### src/rtl/irq_pkg.sv
// Shared types and register map for the external interrupt arbiter.
package irq_pkg;

    typedef enum logic [1:0] {IRQ_IDLE, IRQ_ARMED, IRQ_SERVICE} irq_state;

    localparam logic [1:0] CFG_ENABLE  = 2'd0;
    localparam logic [1:0] CFG_EDGE    = 2'd1;
    localparam logic [1:0] CFG_PENDING = 2'd2;
    localparam logic [1:0] CFG_INSVC   = 2'd3;

    localparam logic [3:0] VEC_NONE = 4'h0;

endpackage

### src/rtl/irq_gateway.sv
// Per-source gateway: input synchronizer, edge detect and pending bit
// with claim / write-1-to-clear in edge mode.
module irq_gateway #(
    parameter int SYNC_STAGES = 2
) (
    input  logic i_clk,
    input  logic i_rst_n,
    input  logic irq,
    input  logic edge_mode,
    input  logic claim_clr,
    input  logic w1c_clr,
    output logic pending
);

    logic [SYNC_STAGES-1:0] sync_q;
    logic                   synced;
    logic                   synced_d;

    assign synced = sync_q[SYNC_STAGES-1];

    // In edge mode a new rising edge wins over a same-cycle clear.
    always_ff @(posedge i_clk or negedge i_rst_n) begin
        if (!i_rst_n) begin
            sync_q   <= '0;
            synced_d <= 1'b0;
            pending  <= 1'b0;
        end else begin
            sync_q   <= {sync_q[SYNC_STAGES-2:0], irq};
            synced_d <= synced;
            if (edge_mode) begin
                if (synced && !synced_d)
                    pending <= 1'b1;
                else if (claim_clr || w1c_clr)
                    pending <= 1'b0;
            end else begin
                pending <= synced;
            end
        end
    end

endmodule

### src/rtl/ext_irq_arbiter.sv
// External interrupt arbiter: fixed-priority selection of N_SRC gated
// sources into one meip request with a claim/complete service handshake.
module ext_irq_arbiter
    import irq_pkg::*;
#(
    parameter int N_SRC       = 8,
    parameter int SYNC_STAGES = 2
) (
    input  logic             i_clk,
    input  logic             i_rst_n,
    input  logic [N_SRC-1:0] i_irq,
    input  logic             i_cfg_we,
    input  logic [1:0]       i_cfg_addr,
    input  logic [N_SRC-1:0] i_cfg_wdata,
    output logic [N_SRC-1:0] o_cfg_rdata,
    input  logic             i_claim,
    input  logic             i_complete,
    output logic             o_meip,
    output logic [3:0]       o_vecto_no,
    output logic             o_busy
);

    if (N_SRC < 1 || N_SRC > 15) begin : g_bad_n_src
        $error("ext_irq_arbiter: N_SRC must be in 1..15 for 4-bit vectors");
    end
    if (SYNC_STAGES < 2) begin : g_bad_sync
        $error("ext_irq_arbiter: SYNC_STAGES must be at least 2");
    end

    irq_state         state;
    logic [N_SRC-1:0] enable;
    logic [N_SRC-1:0] edge_mode;
    logic [N_SRC-1:0] pending;
    logic [N_SRC-1:0] eligible;
    logic [3:0]       in_service_id;
    logic [3:0]       winner;
    logic             claim_take;
    logic             w1c_we;

    assign claim_take = (state == IRQ_ARMED) && i_claim;
    assign w1c_we     = i_cfg_we && (i_cfg_addr == CFG_PENDING);

    for (genvar i = 0; i < N_SRC; i++) begin : g_src
        irq_gateway #(.SYNC_STAGES(SYNC_STAGES)) u_gateway (
            .i_clk     (i_clk),
            .i_rst_n   (i_rst_n),
            .irq       (i_irq[i]),
            .edge_mode (edge_mode[i]),
            .claim_clr (claim_take && (o_vecto_no == 4'(i + 1))),
            .w1c_clr   (w1c_we && i_cfg_wdata[i]),
            .pending   (pending[i])
        );
    end

    assign eligible = pending & enable;

    // Source 0 has the highest priority.
    always_comb begin
        winner = VEC_NONE;
        for (int i = N_SRC - 1; i >= 0; i--) begin
            if (eligible[i])
                winner = 4'(i + 1);
        end
    end

    always_ff @(posedge i_clk or negedge i_rst_n) begin
        if (!i_rst_n) begin
            enable    <= '0;
            edge_mode <= '0;
        end else if (i_cfg_we) begin
            if (i_cfg_addr == CFG_ENABLE)
                enable <= i_cfg_wdata;
            if (i_cfg_addr == CFG_EDGE)
                edge_mode <= i_cfg_wdata;
        end
    end

    always_comb begin
        o_cfg_rdata = '0;
        case (i_cfg_addr)
            CFG_ENABLE:  o_cfg_rdata = enable;
            CFG_EDGE:    o_cfg_rdata = edge_mode;
            CFG_PENDING: o_cfg_rdata = pending;
            CFG_INSVC:   o_cfg_rdata = N_SRC'(in_service_id);
            default:     o_cfg_rdata = '0;
        endcase
    end

    // A claim in ARMED takes precedence over eligibility dropping that cycle.
    always_ff @(posedge i_clk or negedge i_rst_n) begin
        if (!i_rst_n) begin
            state         <= IRQ_IDLE;
            o_meip        <= 1'b0;
            o_vecto_no    <= VEC_NONE;
            o_busy        <= 1'b0;
            in_service_id <= VEC_NONE;
        end else begin
            case (state)
                IRQ_IDLE: begin
                    if (eligible != '0) begin
                        state      <= IRQ_ARMED;
                        o_meip     <= 1'b1;
                        o_vecto_no <= winner;
                    end
                end
                IRQ_ARMED: begin
                    if (i_claim) begin
                        state         <= IRQ_SERVICE;
                        in_service_id <= o_vecto_no;
                        o_meip        <= 1'b0;
                        o_vecto_no    <= VEC_NONE;
                        o_busy        <= 1'b1;
                    end else if (eligible == '0) begin
                        state      <= IRQ_IDLE;
                        o_meip     <= 1'b0;
                        o_vecto_no <= VEC_NONE;
                    end else begin
                        o_vecto_no <= winner;
                    end
                end
                IRQ_SERVICE: begin
                    if (i_complete) begin
                        state         <= IRQ_IDLE;
                        o_busy        <= 1'b0;
                        in_service_id <= VEC_NONE;
                    end
                end
                default: begin
                    state      <= IRQ_IDLE;
                    o_meip     <= 1'b0;
                    o_vecto_no <= VEC_NONE;
                    o_busy     <= 1'b0;
                end
            endcase
        end
    end

endmodule

### config.mk
export PLATFORM = asap7
export DESIGN_NAME = ext_irq_arbiter
export DESIGN_NICKNAME = d
export VERILOG_FILES = /design/src/rtl/irq_pkg.sv /design/src/rtl/irq_gateway.sv /design/src/rtl/ext_irq_arbiter.sv
export SDC_FILE = /design/constraint.sdc
export NUM_CORES = 1
export LEC_CHECK = 0
export BUFFER_PORTS_ARGS = -buffer_cell BUFx2_ASAP7_75t_R
export CORE_ASPECT_RATIO = 0.8
export CORE_UTILIZATION = 35
export CORNER = BC
export DETAILED_ROUTE_END_ITERATION = 7
export GPL_TIMING_DRIVEN = 0
export PLACE_DENSITY_LB_ADDON = 0.15
export SETUP_SLACK_MARGIN = 20.0
export SLEW_MARGIN = 30
export SYNTH_ARGS = -nofsm -noshare
export SYNTH_HDL_FRONTEND = slang
export SYNTH_SLANG_ARGS = --single-unit
export TNS_END_PERCENT = 30
### constraint.sdc
# times in ps, capacitances in fF
create_clock -name i_clk -period 160 [get_ports i_clk]
set_input_delay 8 -clock i_clk [delete_from_list [all_inputs] [get_ports i_clk]]
set_output_delay 8 -clock i_clk [all_outputs]
set_load 0.5 [all_outputs]
### asap7_excerpts/config.mk
# From asap7/config.mk (excerpt)
# A value set with ?= is a default, which the design's own settings replace.
export DONT_USE_CELLS          = *x1p*_ASAP7* *xp*_ASAP7*
export DONT_USE_CELLS          += SDF* ICG*
export MIN_ROUTING_LAYER       ?= M2
export MIN_CLK_ROUTING_LAYER   ?= M4
export MAX_ROUTING_LAYER       ?= M7
### asap7_excerpts/tech.lef
# From asap7/lef/asap7_tech_1x_201209.lef (excerpt)
LAYER M1
  TYPE ROUTING ;
  DIRECTION VERTICAL ;
  PITCH 0.036 ;
  WIDTH 0.018 ;
END M1
LAYER M2
  TYPE ROUTING ;
  DIRECTION HORIZONTAL ;
  WIDTH 0.018 ;
  PITCH 0.045 0.036 ;
END M2
LAYER M3
  TYPE ROUTING ;
  DIRECTION VERTICAL ;
  PITCH 0.036 ;
  WIDTH 0.018 ;
END M3
LAYER M4
  TYPE ROUTING ;
  DIRECTION HORIZONTAL ;
  PITCH 0.048 ;
  WIDTH 0.024 ;
END M4
LAYER M5
  TYPE ROUTING ;
  DIRECTION VERTICAL ;
  PITCH 0.048 ;
  WIDTH 0.024 ;
END M5
LAYER M6
  TYPE ROUTING ;
  DIRECTION HORIZONTAL ;
  PITCH 0.064 ;
  WIDTH 0.032 ;
END M6
LAYER M7
  TYPE ROUTING ;
  DIRECTION VERTICAL ;
  PITCH 0.064 ;
  WIDTH 0.032 ;
  TYPE ROUTING ;
  DIRECTION VERTICAL ;
END M7
# From asap7/lef/asap7sc7p5t_28_R_1x_220121a.lef (excerpt)
SITE asap7sc7p5t
  CLASS CORE ;
  SIZE 0.054 BY 0.270 ;
END asap7sc7p5t
### asap7_excerpts/setRC.tcl
# From asap7/setRC.tcl (excerpt)
# Resistance in kohm and capacitance in fF, per um of wire. Final timing uses extracted values instead.
set_layer_rc -layer M2 -resistance 4.62311E-02 -capacitance 1.84542E-01
set_layer_rc -layer M3 -resistance 3.63251E-02 -capacitance 1.53955E-01
set_layer_rc -layer M4 -resistance 2.03083E-02 -capacitance 1.89434E-01
set_layer_rc -layer M5 -resistance 1.93005E-02 -capacitance 1.71593E-01
set_layer_rc -layer M6 -resistance 1.18619E-02 -capacitance 1.76146E-01
set_layer_rc -layer M7 -resistance 1.25311E-02 -capacitance 1.47030E-01
set_wire_rc -signal -resistance 3.23151E-02 -capacitance 1.73323E-01
set_wire_rc -clock -resistance 5.13971E-02 -capacitance 1.44549E-01
### asap7_excerpts/cells.lib
/* An excerpt, not the whole library; the values are those that the flow read. Cells: for some kinds
   of gate, the type with the most instances after synthesis. Some cells of the worst setup path
   after layout are included. Delay tables are given for some arcs of that path, cut to the rows and
   columns near its slews and loads. Where several tables fit an arc's edges, the slowest sets its
   delay; tables that set no delay on this path are left out. Further tables are examples, with
   their first few index points only. Units and nominal conditions, the same in each file, are given
   once. Other cells, attributes and tables are omitted. */
/* asap7/lib/NLDM/asap7sc7p5t_AO_RVT_FF_nldm_211120.lib.gz */
library (asap7sc7p5t_AO_RVT_FF_nldm_211120) {
  delay_model : table_lookup;
  capacitive_load_unit (1,ff);
  leakage_power_unit : "1pW";
  time_unit : "1ps";
  voltage_unit : "1V";
  nom_temperature : 0;
  nom_voltage : 0.77;
  operating_conditions (PVT_0P77V_0C) {
    process : 1;
    temperature : 0;
    voltage : 0.77;
  }
  lu_table_template (delay_template_7x7_x1) {
    variable_1 : input_net_transition;
    variable_2 : total_output_net_capacitance;
  }
  power_lut_template (power_template_7x7_x1) {
    variable_1 : input_transition_time;
    variable_2 : total_output_net_capacitance;
  }
  cell (AO21x1_ASAP7_75t_R) {
    area : 0.08748;
    leakage_power () {
      value : 82.0151;
    }
    pin (Y) {
      direction : output;
      function : "(A1 * A2) + (B)";
      timing () {
        related_pin : "B";
        timing_sense : positive_unate;
        timing_type : combinational;
        when : "(!A1 * A2)";
        cell_fall (delay_template_7x7_x1) {
          index_1 ("5, 10, 20");
          index_2 ("0.72, 1.44, 2.88");
          values ( \
            "14.9859, 17.1689, 20.9613", \
            "16.1007, 18.2854, 22.0666", \
            "18.1893, 20.3957, 24.1997" \
          );
        }
      }
      internal_power () {
        related_pin : "B";
        when : "(!A1 * !A2)";
        rise_power (power_template_7x7_x1) {
          index_1 ("5, 10, 20");
          index_2 ("0.72, 1.44");
          values ( \
            "0.124563, 0.130423", \
            "0.118582, 0.123404", \
            "0.11508, 0.119451" \
          );
        }
      }
    }
    pin (A1) {
      direction : input;
      capacitance : 0.620008;
    }
    pin (A2) {
      direction : input;
      capacitance : 0.634173;
    }
    pin (B) {
      direction : input;
      capacitance : 0.634463;
    }
  }
}
/* asap7/lib/NLDM/asap7sc7p5t_INVBUF_RVT_FF_nldm_220122.lib.gz */
library (asap7sc7p5t_INVBUF_RVT_FF_nldm_211120) {
  lu_table_template (delay_template_7x7_x1) {
    variable_1 : input_net_transition;
    variable_2 : total_output_net_capacitance;
  }
  cell (BUFx3_ASAP7_75t_R) {
    area : 0.08748;
    pin (Y) {
      direction : output;
      function : "A";
      timing () {
        related_pin : "A";
        timing_sense : positive_unate;
        timing_type : combinational;
        cell_fall (delay_template_7x7_x1) {
          index_1 ("5, 10");
          index_2 ("1.44, 2.88, 5.76");
          values ( \
            "12.1753, 13.7857, 16.5021", \
            "13.7892, 15.4008, 18.1104" \
          );
        }
      }
    }
    pin (A) {
      direction : input;
      capacitance : 0.693513;
    }
  }
  cell (INVx1_ASAP7_75t_R) {
    area : 0.04374;
    leakage_power () {
      value : 32.6162;
    }
    pin (Y) {
      direction : output;
      function : "!A";
    }
    pin (A) {
      direction : input;
      capacitance : 0.683716;
    }
  }
}
/* asap7/lib/NLDM/asap7sc7p5t_OA_RVT_FF_nldm_211120.lib.gz */
library (asap7sc7p5t_OA_RVT_FF_nldm_211120) {
  lu_table_template (delay_template_7x7_x1) {
    variable_1 : input_net_transition;
    variable_2 : total_output_net_capacitance;
  }
  cell (OA211x2_ASAP7_75t_R) {
    area : 0.11664;
    pin (Y) {
      direction : output;
      function : "(A1 * B * C) + (A2 * B * C)";
      timing () {
        related_pin : "B";
        timing_sense : positive_unate;
        timing_type : combinational;
        when : "(A1 * A2 * C)";
        cell_fall (delay_template_7x7_x1) {
          index_1 ("5, 10, 20");
          index_2 ("1.44, 2.88, 5.76");
          values ( \
            "25.5709, 28.4498, 33.0229", \
            "27.1545, 30.0301, 34.6137", \
            "30.2822, 33.1619, 37.7473" \
          );
        }
      }
    }
    pin (A1) {
      direction : input;
      capacitance : 0.541166;
    }
    pin (A2) {
      direction : input;
      capacitance : 0.570419;
    }
    pin (B) {
      direction : input;
      capacitance : 0.437017;
    }
    pin (C) {
      direction : input;
      capacitance : 0.447261;
    }
  }
}
/* asap7/lib/NLDM/asap7sc7p5t_SIMPLE_RVT_FF_nldm_211120.lib.gz */
library (asap7sc7p5t_SIMPLE_RVT_FF_nldm_250407) {
  lu_table_template (delay_template_7x7) {
    variable_1 : input_net_transition;
    variable_2 : total_output_net_capacitance;
  }
  cell (NAND2x1_ASAP7_75t_R) {
    area : 0.08748;
    cell_leakage_power : 73.0228;
    leakage_power () {
      value : 73.0228;
    }
    pin (Y) {
      direction : output;
      function : "(!A) + (!B)";
      timing () {
        related_pin : "A";
        timing_sense : negative_unate;
        timing_type : combinational;
        cell_fall (delay_template_7x7) {
          index_1 ("20, 40, 80");
          index_2 ("0.72, 1.44");
          values ( \
            "7.63134, 9.55224", \
            "8.94421, 11.3913", \
            "9.953, 13.2663" \
          );
        }
      }
    }
    pin (A) {
      direction : input;
      capacitance : 1.07898;
    }
    pin (B) {
      direction : input;
      capacitance : 1.08055;
    }
  }
  cell (NOR2x1_ASAP7_75t_R) {
    area : 0.08748;
    cell_leakage_power : 45.8729;
    leakage_power () {
      value : 45.8729;
    }
    pin (Y) {
      direction : output;
      function : "(!A * !B)";
    }
    pin (A) {
      direction : input;
      capacitance : 1.08944;
    }
    pin (B) {
      direction : input;
      capacitance : 1.10419;
    }
  }
}
/* asap7/lib/NLDM/asap7sc7p5t_SEQ_RVT_FF_nldm_220123.lib */
library (asap7sc7p5t_SEQ_RVT_FF_nldm_220123) {
  lu_table_template (delay_template_7x7) {
    variable_1 : input_net_transition;
    variable_2 : total_output_net_capacitance;
  }
  power_lut_template (passive_power_template_7x1) {
    variable_1 : input_transition_time;
  }
  cell (DFFASRHQNx1_ASAP7_75t_R) {
    area : 0.37908;
    leakage_power () {
      value : 190.671;
    }
    pin (QN) {
      direction : output;
      function : "IQN";
      timing () {
        related_pin : "CLK";
        timing_sense : non_unate;
        timing_type : rising_edge;
        cell_rise (delay_template_7x7) {
          index_1 ("10, 20");
          index_2 ("1.44, 2.88, 5.76");
          values ( \
            "42.001, 47.8334, 57.5094", \
            "44.7092, 50.5411, 60.2201" \
          );
        }
      }
    }
    pin (CLK) {
      direction : input;
      capacitance : 0.503152;
      internal_power () {
        when : "(!D * !RESETN * !SETN * !QN)";
        rise_power (passive_power_template_7x1) {
          index_1 ("5, 10, 20");
          values ( \
            "0.3345, 0.32966, 0.324972" \
          );
        }
      }
    }
    pin (D) {
      direction : input;
      capacitance : 0.623429;
    }
    pin (RESETN) {
      direction : input;
      capacitance : 0.802909;
    }
    pin (SETN) {
      direction : input;
      capacitance : 1.16446;
    }
    ff (IQN,IQNN) {
      clear : "!SETN";
      clocked_on : "CLK";
      next_state : "!D";
      preset : "!RESETN";
    }
  }
}
# After elaboration in Yosys (flattened, before gate mapping)
# Index checks and enable logic that the tools add are counted.
# classes
n_eq_ne	25
mux	52
n_bitwise	3
n_reduce_logical	54
# op_table
cell	count
$mux 4	13
$pmux 8 s4	1
$mux 1	29
$logic_and 1x1->1	26
$ne 3x1->1 const B	8
$eq 4x3->1 const B	4
$pmux 4 s3	1
$reduce_and 3->1	4
$and 8x8->8	1
$eq 4x2->1 const B	2
$logic_not 1->1	8
$logic_not 8->1	1
$logic_or 1x1->1	8
$mux 2	4
$pmux 4 s2	1
$reduce_bool 8->1	1
$eq 2x2->1 const B	3
$ne 2x2->1 const B	3
$pmux 1 s3	2
$pmux 2 s3	1
$reduce_and 2->1	3
$eq 2x1->1 const B	2
$eq 4x1->1 const B	1
$eq 4x4->1 const B	1
4 further kinds	6
# totals
register_bits	60
input_bits	23
output_inout_bits	14
wordCells	165

# Longest topological paths before layout
# depth
ltp_word	12
mapped_depth	6
depth_no_buf	4

# Cells and area by module
# A second synthesis with hierarchy kept.
# unflattened
hier_cells	296
area_unflattened_um2	42.705
# by_module_without_submodules
module	instances	cells_each	area_per_inst_um2	seq_area_each_um2
ext_irq_arbiter	1	200	25.792	10.614
irq_gateway	8	12	2.114	1.516

# Worst setup path after synthesis
# Ideal clock, no wire load.
# synth_path
path_type	register to register
startpoint	reg enable[5]
endpoint	reg o_vecto_no[1]
setup_ps	14.9
arrival_time_ps	142.8
t_required_ps	145.1
setup_slack_ps	2.3
stages_incl_launch_ff	5
n_path_buf	0
period_less_slack_ps	157.7
path_cell_list	DFFASRHQNx1 > OAI22x1 > OR5x1 > NAND2x1 > AO32x1
# synth_between
elab_chain_len	10
elab_cells_between_ends	15
cone_classes	1 x eq/ne; 10 x mux; 1 x bitwise; 3 x reduce/logical
# synth_lines
element	line_no	text
start: declaration	ext_irq_arbiter.sv:31	logic [N_SRC-1:0] enable;
start signal: assignment	ext_irq_arbiter.sv:72	enable <= i_cfg_wdata;
$and 8x8->8 *	ext_irq_arbiter.sv:55	assign eligible = pending & enable;
$mux 4 (6 in series)	ext_irq_arbiter.sv:61	if (eligible[i])
$mux 4	ext_irq_arbiter.sv:113	end else if (eligible == '0) begin
$mux 4	ext_irq_arbiter.sv:107	if (i_claim) begin
$pmux 4 s3	ext_irq_arbiter.sv:98	case (state)
end signal: assignment	ext_irq_arbiter.sv:103	o_vecto_no <= winner;
end signal: assignment	ext_irq_arbiter.sv:118	o_vecto_no <= winner;
end: declaration	ext_irq_arbiter.sv:19	output logic [3:0] o_vecto_no,
# Mark *: on every way between the ends. The rest lies on a longest branch, timed or not. The select of a mux whose other input is x is not followed.
# A chain may end at the register's enable or synchronous reset.

# Worst setup path after layout
# layout_path
startpoint	reg g_src[3].u_gateway.pending
endpoint	out o_cfg_rdata[3]
# layout_between
elab_chain_len	1
# layout_lines
element	line_no	text
start: declaration	irq_gateway.sv:12	output logic pending
start signal: assignment	irq_gateway.sv:36	pending <= synced;
$pmux 8 s4	ext_irq_arbiter.sv:80	case (i_cfg_addr)
end: declaration	ext_irq_arbiter.sv:15	output logic [N_SRC-1:0] o_cfg_rdata,
# Every way passes these cells.

# Cells and area after synthesis, for the excerpt's cell types
# synth_cell_usage
cell_type	count	area_um2
DFFASRHQNx1	60	22.745
INVx1	34	1.487
AO21x1	25	2.187
NOR2x1	18	1.575
NAND2x1	17	1.487
BUFx3	5	0.437
OA211x2	4	0.467
other types (18)	89	9.798
total	252	40.182

# Cell delays on the worst setup path of the routed design
# Extracted parasitics: loads include the wires, and delays are computed at the effective capacitance, not at the whole load.
# layout_launch
path_type	register to output
launch_clk_at_ps	45.7
# layout_path_arcs
cell_type	arc	edges	wire_delay_in_ps	in_slew_ps	fanout	output_load_fF	arc_delay_ps
DFFASRHQNx1	CLK->QN	rise->rise	0.0	16.7	5	5.44	57.8
NAND2x1	A->Y	rise->fall	1.1	43.4	1	0.52	8.3
OA211x2	B->Y	fall->fall	0.0	9.6	1	0.97	26.1
AO21x1	B->Y	fall->fall	0.1	9.9	1	0.71	16.1
BUFx3	A->Y	fall->fall	0.0	7.6	1	0.73	12.2
# layout_path_end
arrival_time_ps	167.5
t_required_ps	152.0
setup_slack_ps	-15.5

==> summary.txt <==
Power
  • Combinational Power Share: 32.3%
  • Maximum VDD drop: 6.61 mV
  • Clock power share: 27.0%
  • Part of the power in registers: 40.6%
  • Pwr dens: 32100 nW/um^2
  • P_sw: 0.616 mW
  • Int Power: 1.18 mW
  • Leakage power: 25.0 nW
  • Switching share of power: 34.4%

STA
  • Fin worst setup slack: -15.5 ps
  • RSZ-0062 raised after global routing: yes
  • Pins Over Slew Limit: 0
  • Count of final setup violators: 14
  • Final worst path period need: 175 ps
  • Final hold vios: 0
  • Worst Skew: 2.55 ps
  • Tightest Pin Transition: 52.7 ps
  • Final worst-path cycle share: 110%
  • Worst slew margin: 83.5%
  • Fmax: 5.70 GHz

Drt
  • Final WL: 875 um
  • Vias: 3083
  • Number of DRC markers in iteration 0: 73
  • Post-DRT Antenna Nets: 0
  • DR WL/cell: 1.73 um
  • Vias per Instance: 6.10
  • DR pass1 iterations: 4
  • Residual DRC: 0

Synthesis
  • Prevailing post-synth register cell: DFFASRHQNx1
  • Syn Inst Count: 252
  • Synth Cell Area: 40.2 sq um
  • Cell with the most instances after synthesis: DFFASRHQNx1
  • Library cells used by synthesis: 25
  • Post-synth top area cell: DFFASRHQNx1
  • Fraction of registers with async set/reset: 100%
  • Commonest cells in the netlist: DFFASRHQNx1 (60), INVx1 (34), AO21x1 (25)
  • Seq/Total Area, Yosys: 56.6%
  • Yosys top cell area share: 56.6%
  • Ranking of synthesized cells by area: DFFASRHQNx1 (57%), AO21x1 (5.4%), OAI22x1 (4.4%), NOR2x1 (3.9%), INVx1 (3.7%)
  • #FFs+latches synth: 60
  • YS warnings: 1
  • Post-synthesis average cell area: 0.159 sq um

Setup path
  • R2r worst-path depth: 4
  • CP Data Required Time: 152 ps
  • Crit. End Element: output port
  • Worst setup SP type: flop
  • Critical Path Fanout Max: 5
  • Arr. time, crit path: 168 ps
  • CP Class: reg -> out

GRT
  • Remaining Overflow, GRT: 0
  • Vias in the first global route: 2752
  • First-pass GRT wire length: 1370 um
  • Largest net degree at the start of global routing: 61
  • GRT Total Usage: 6.77%

Placed design
  • GPL Wtd Cong: 0.522
  • I/O Buffers: 36
  • Area after DPL: 47.4 sq um
  • Hpwl dp: 585 um
  • Placed insts: 417

Die
  • Core Rows: 35
  • Core Footprint: 113 sq um
  • I/O pin count: 37
  • Initial Utilization: 35.6%
  • Die width: 14.0 um
  • Die span in y: 11.6 um
  • Die area: 162 sq um

Final layout
  • Post-route cell area: 55.8 sq um
  • Non-filler cells in the finished layout: 505
  • Fin util: 49.5%
  • Nets: 453
  • Inserted Diodes: 0
  • Share of layout cells above drive strength 1: 39.8%
  • Layout fillers: 613
  • Layout area overhead: 38.9%

Clocking
  • CTS max path bufs: 2
  • CTS tree: built
  • CTS Root Cell: BUFx4
  • Sink Count: 60
  • Clock Pin Slew Worst Setup and Hold Paths: 17 ps
  • Worst-Skew Late Latency: 46 ps
  • CTS buffer count: 9
  • H-tree depth: 3

Flow run
  • Max-Cap Viols: 0

Min path
  • Cell depth of the worst hold path: 4
  • HP Class: in -> reg

Status
  • Outcome: finished with violations
  • Failing checks: negative setup slack
## logic make-up (layout without fill, tap and decap cells)
family,Yosys count,in the layout,synth area share [%]
compound gates,75,75,21.4
buf+inv,43,167,5.52
flops,60,60,56.6
other cells,1,60,0.109
simple gates,73,73,16.4
## worst max-delay path: stages, from the launching register on
cell	delay (ps)
DFFASRHQNx1	58
NAND2x1	8
OA211x2	26
AO21x1	16
BUFx3	12
## sequential cells by signal, summed over array words and instances, names as in the netlist, 2 cells and up
signal and flops:
g_src.u_gateway.sync_q 16, enable 8, o_vecto_no 4, g_src.u_gateway.pending 8, in_service_id 4, g_src.u_gateway.synced_d 8
state 2, edge_mode 8
## repair_timing
| action | 4_1_cts | 5_1_grt |
|---|---|---|
| setup buffers | 5 | 2 |
| pin swaps | 21 | 20 |
| resized for setup | 15 | 3 |
| endpoints found under the hold margin | 40 | 36 |
| hold buffers | 56 | 7 |
| endpoints found under the setup margin | 28 | 30 |
## through the flow
step / hold WS [ps] / setup TNS (ps) / setup slack (ps) / power, mW
4_1_cts: 0.00735 / -138 / -16.0 / 1.78
3_3_place_gp: 9.07 / -82.5 / -9.02 / 1.23
3_5_place_dp: 9.11 / -70.9 / -8.05 / 1.23
2_1_floorplan: -8.90 / 0 / 4.04 / 1.10
6_report: 0.884 / -131 / -15.5 / 1.79
5_1_grt: 0.0857 / -203 / -21.6 / 1.85
## power by group through the flow
| stage | Combinational [mW] | Clock [mW] | Sequential (mW) |
|---|---|---|---|
| floorplan | 0.385 | 0 | 0.718 |
| global placement | 0.487 | 0 | 0.741 |
| detailed placement | 0.489 | 0 | 0.741 |
| CTS | 0.562 | 0.493 | 0.728 |
| global route | 0.608 | 0.512 | 0.735 |
| finish | 0.579 | 0.485 | 0.728 |
## area by class of cell
class	instances	area (sq um)	share of cell area [%]
multi-input cells	148	15.5	27.8
clock buffers	12	1.56	2.80
tie cells	60	2.62	4.70
plain buffers	9	0.787	1.41
inverters	34	1.55	2.77
well taps	70	2.04	3.66
repair buffers	108	8.63	15.5
clock inverters	4	0.350	0.627
flip-flops and latches	60	22.7	40.8
## metal layers
metal / track usage, % / wire, um
M6: 0 / 0
M5: 1.80 / 23
M2: 16.6 / 392
M3: 12.6 / 401
M4: 2.41 / 57
M7: 0 / 0
## layout by cell type (no fill, tap or decap), types with 4 or more instances in the layout
cell type	instances
TIEHIx1	60
AO21x1	25
AND3x1	6
AND2x2	6
OA211x2	4
NOR2x1	18
INVx1	30
BUFx4	9
OR2x2	14
OR3x1	4
AO221x1	8
OA21x2	7
DFFASRHQNx1	60
BUFx2	92
OAI21x1	12
NAND2x1	17
BUFx3	22
AO32x1	5
OAI22x1	12
INVx2	4
## final timing paths
| kind | slack [ps] | to | start |
|---|---|---|---|
| max | -15 | o_cfg_rdata[3] | g_src[3].u_gateway.pending |
| max reg2reg | -12 | o_vecto_no[3] | g_src[2].u_gateway.pending |
| max in group asynchronous | 112 | edge_mode[6] | i_rst_n |
| min reg2reg | 30 | g_src[4].u_gateway.sync_q[1] | g_src[4].u_gateway.sync_q[0] |
| min in group asynchronous | 5 | state[0] | i_rst_n |
| min | 0.9 | edge_mode[5] | i_cfg_wdata[5] |
No activity file was read; power rests on OpenSTA's default activity.
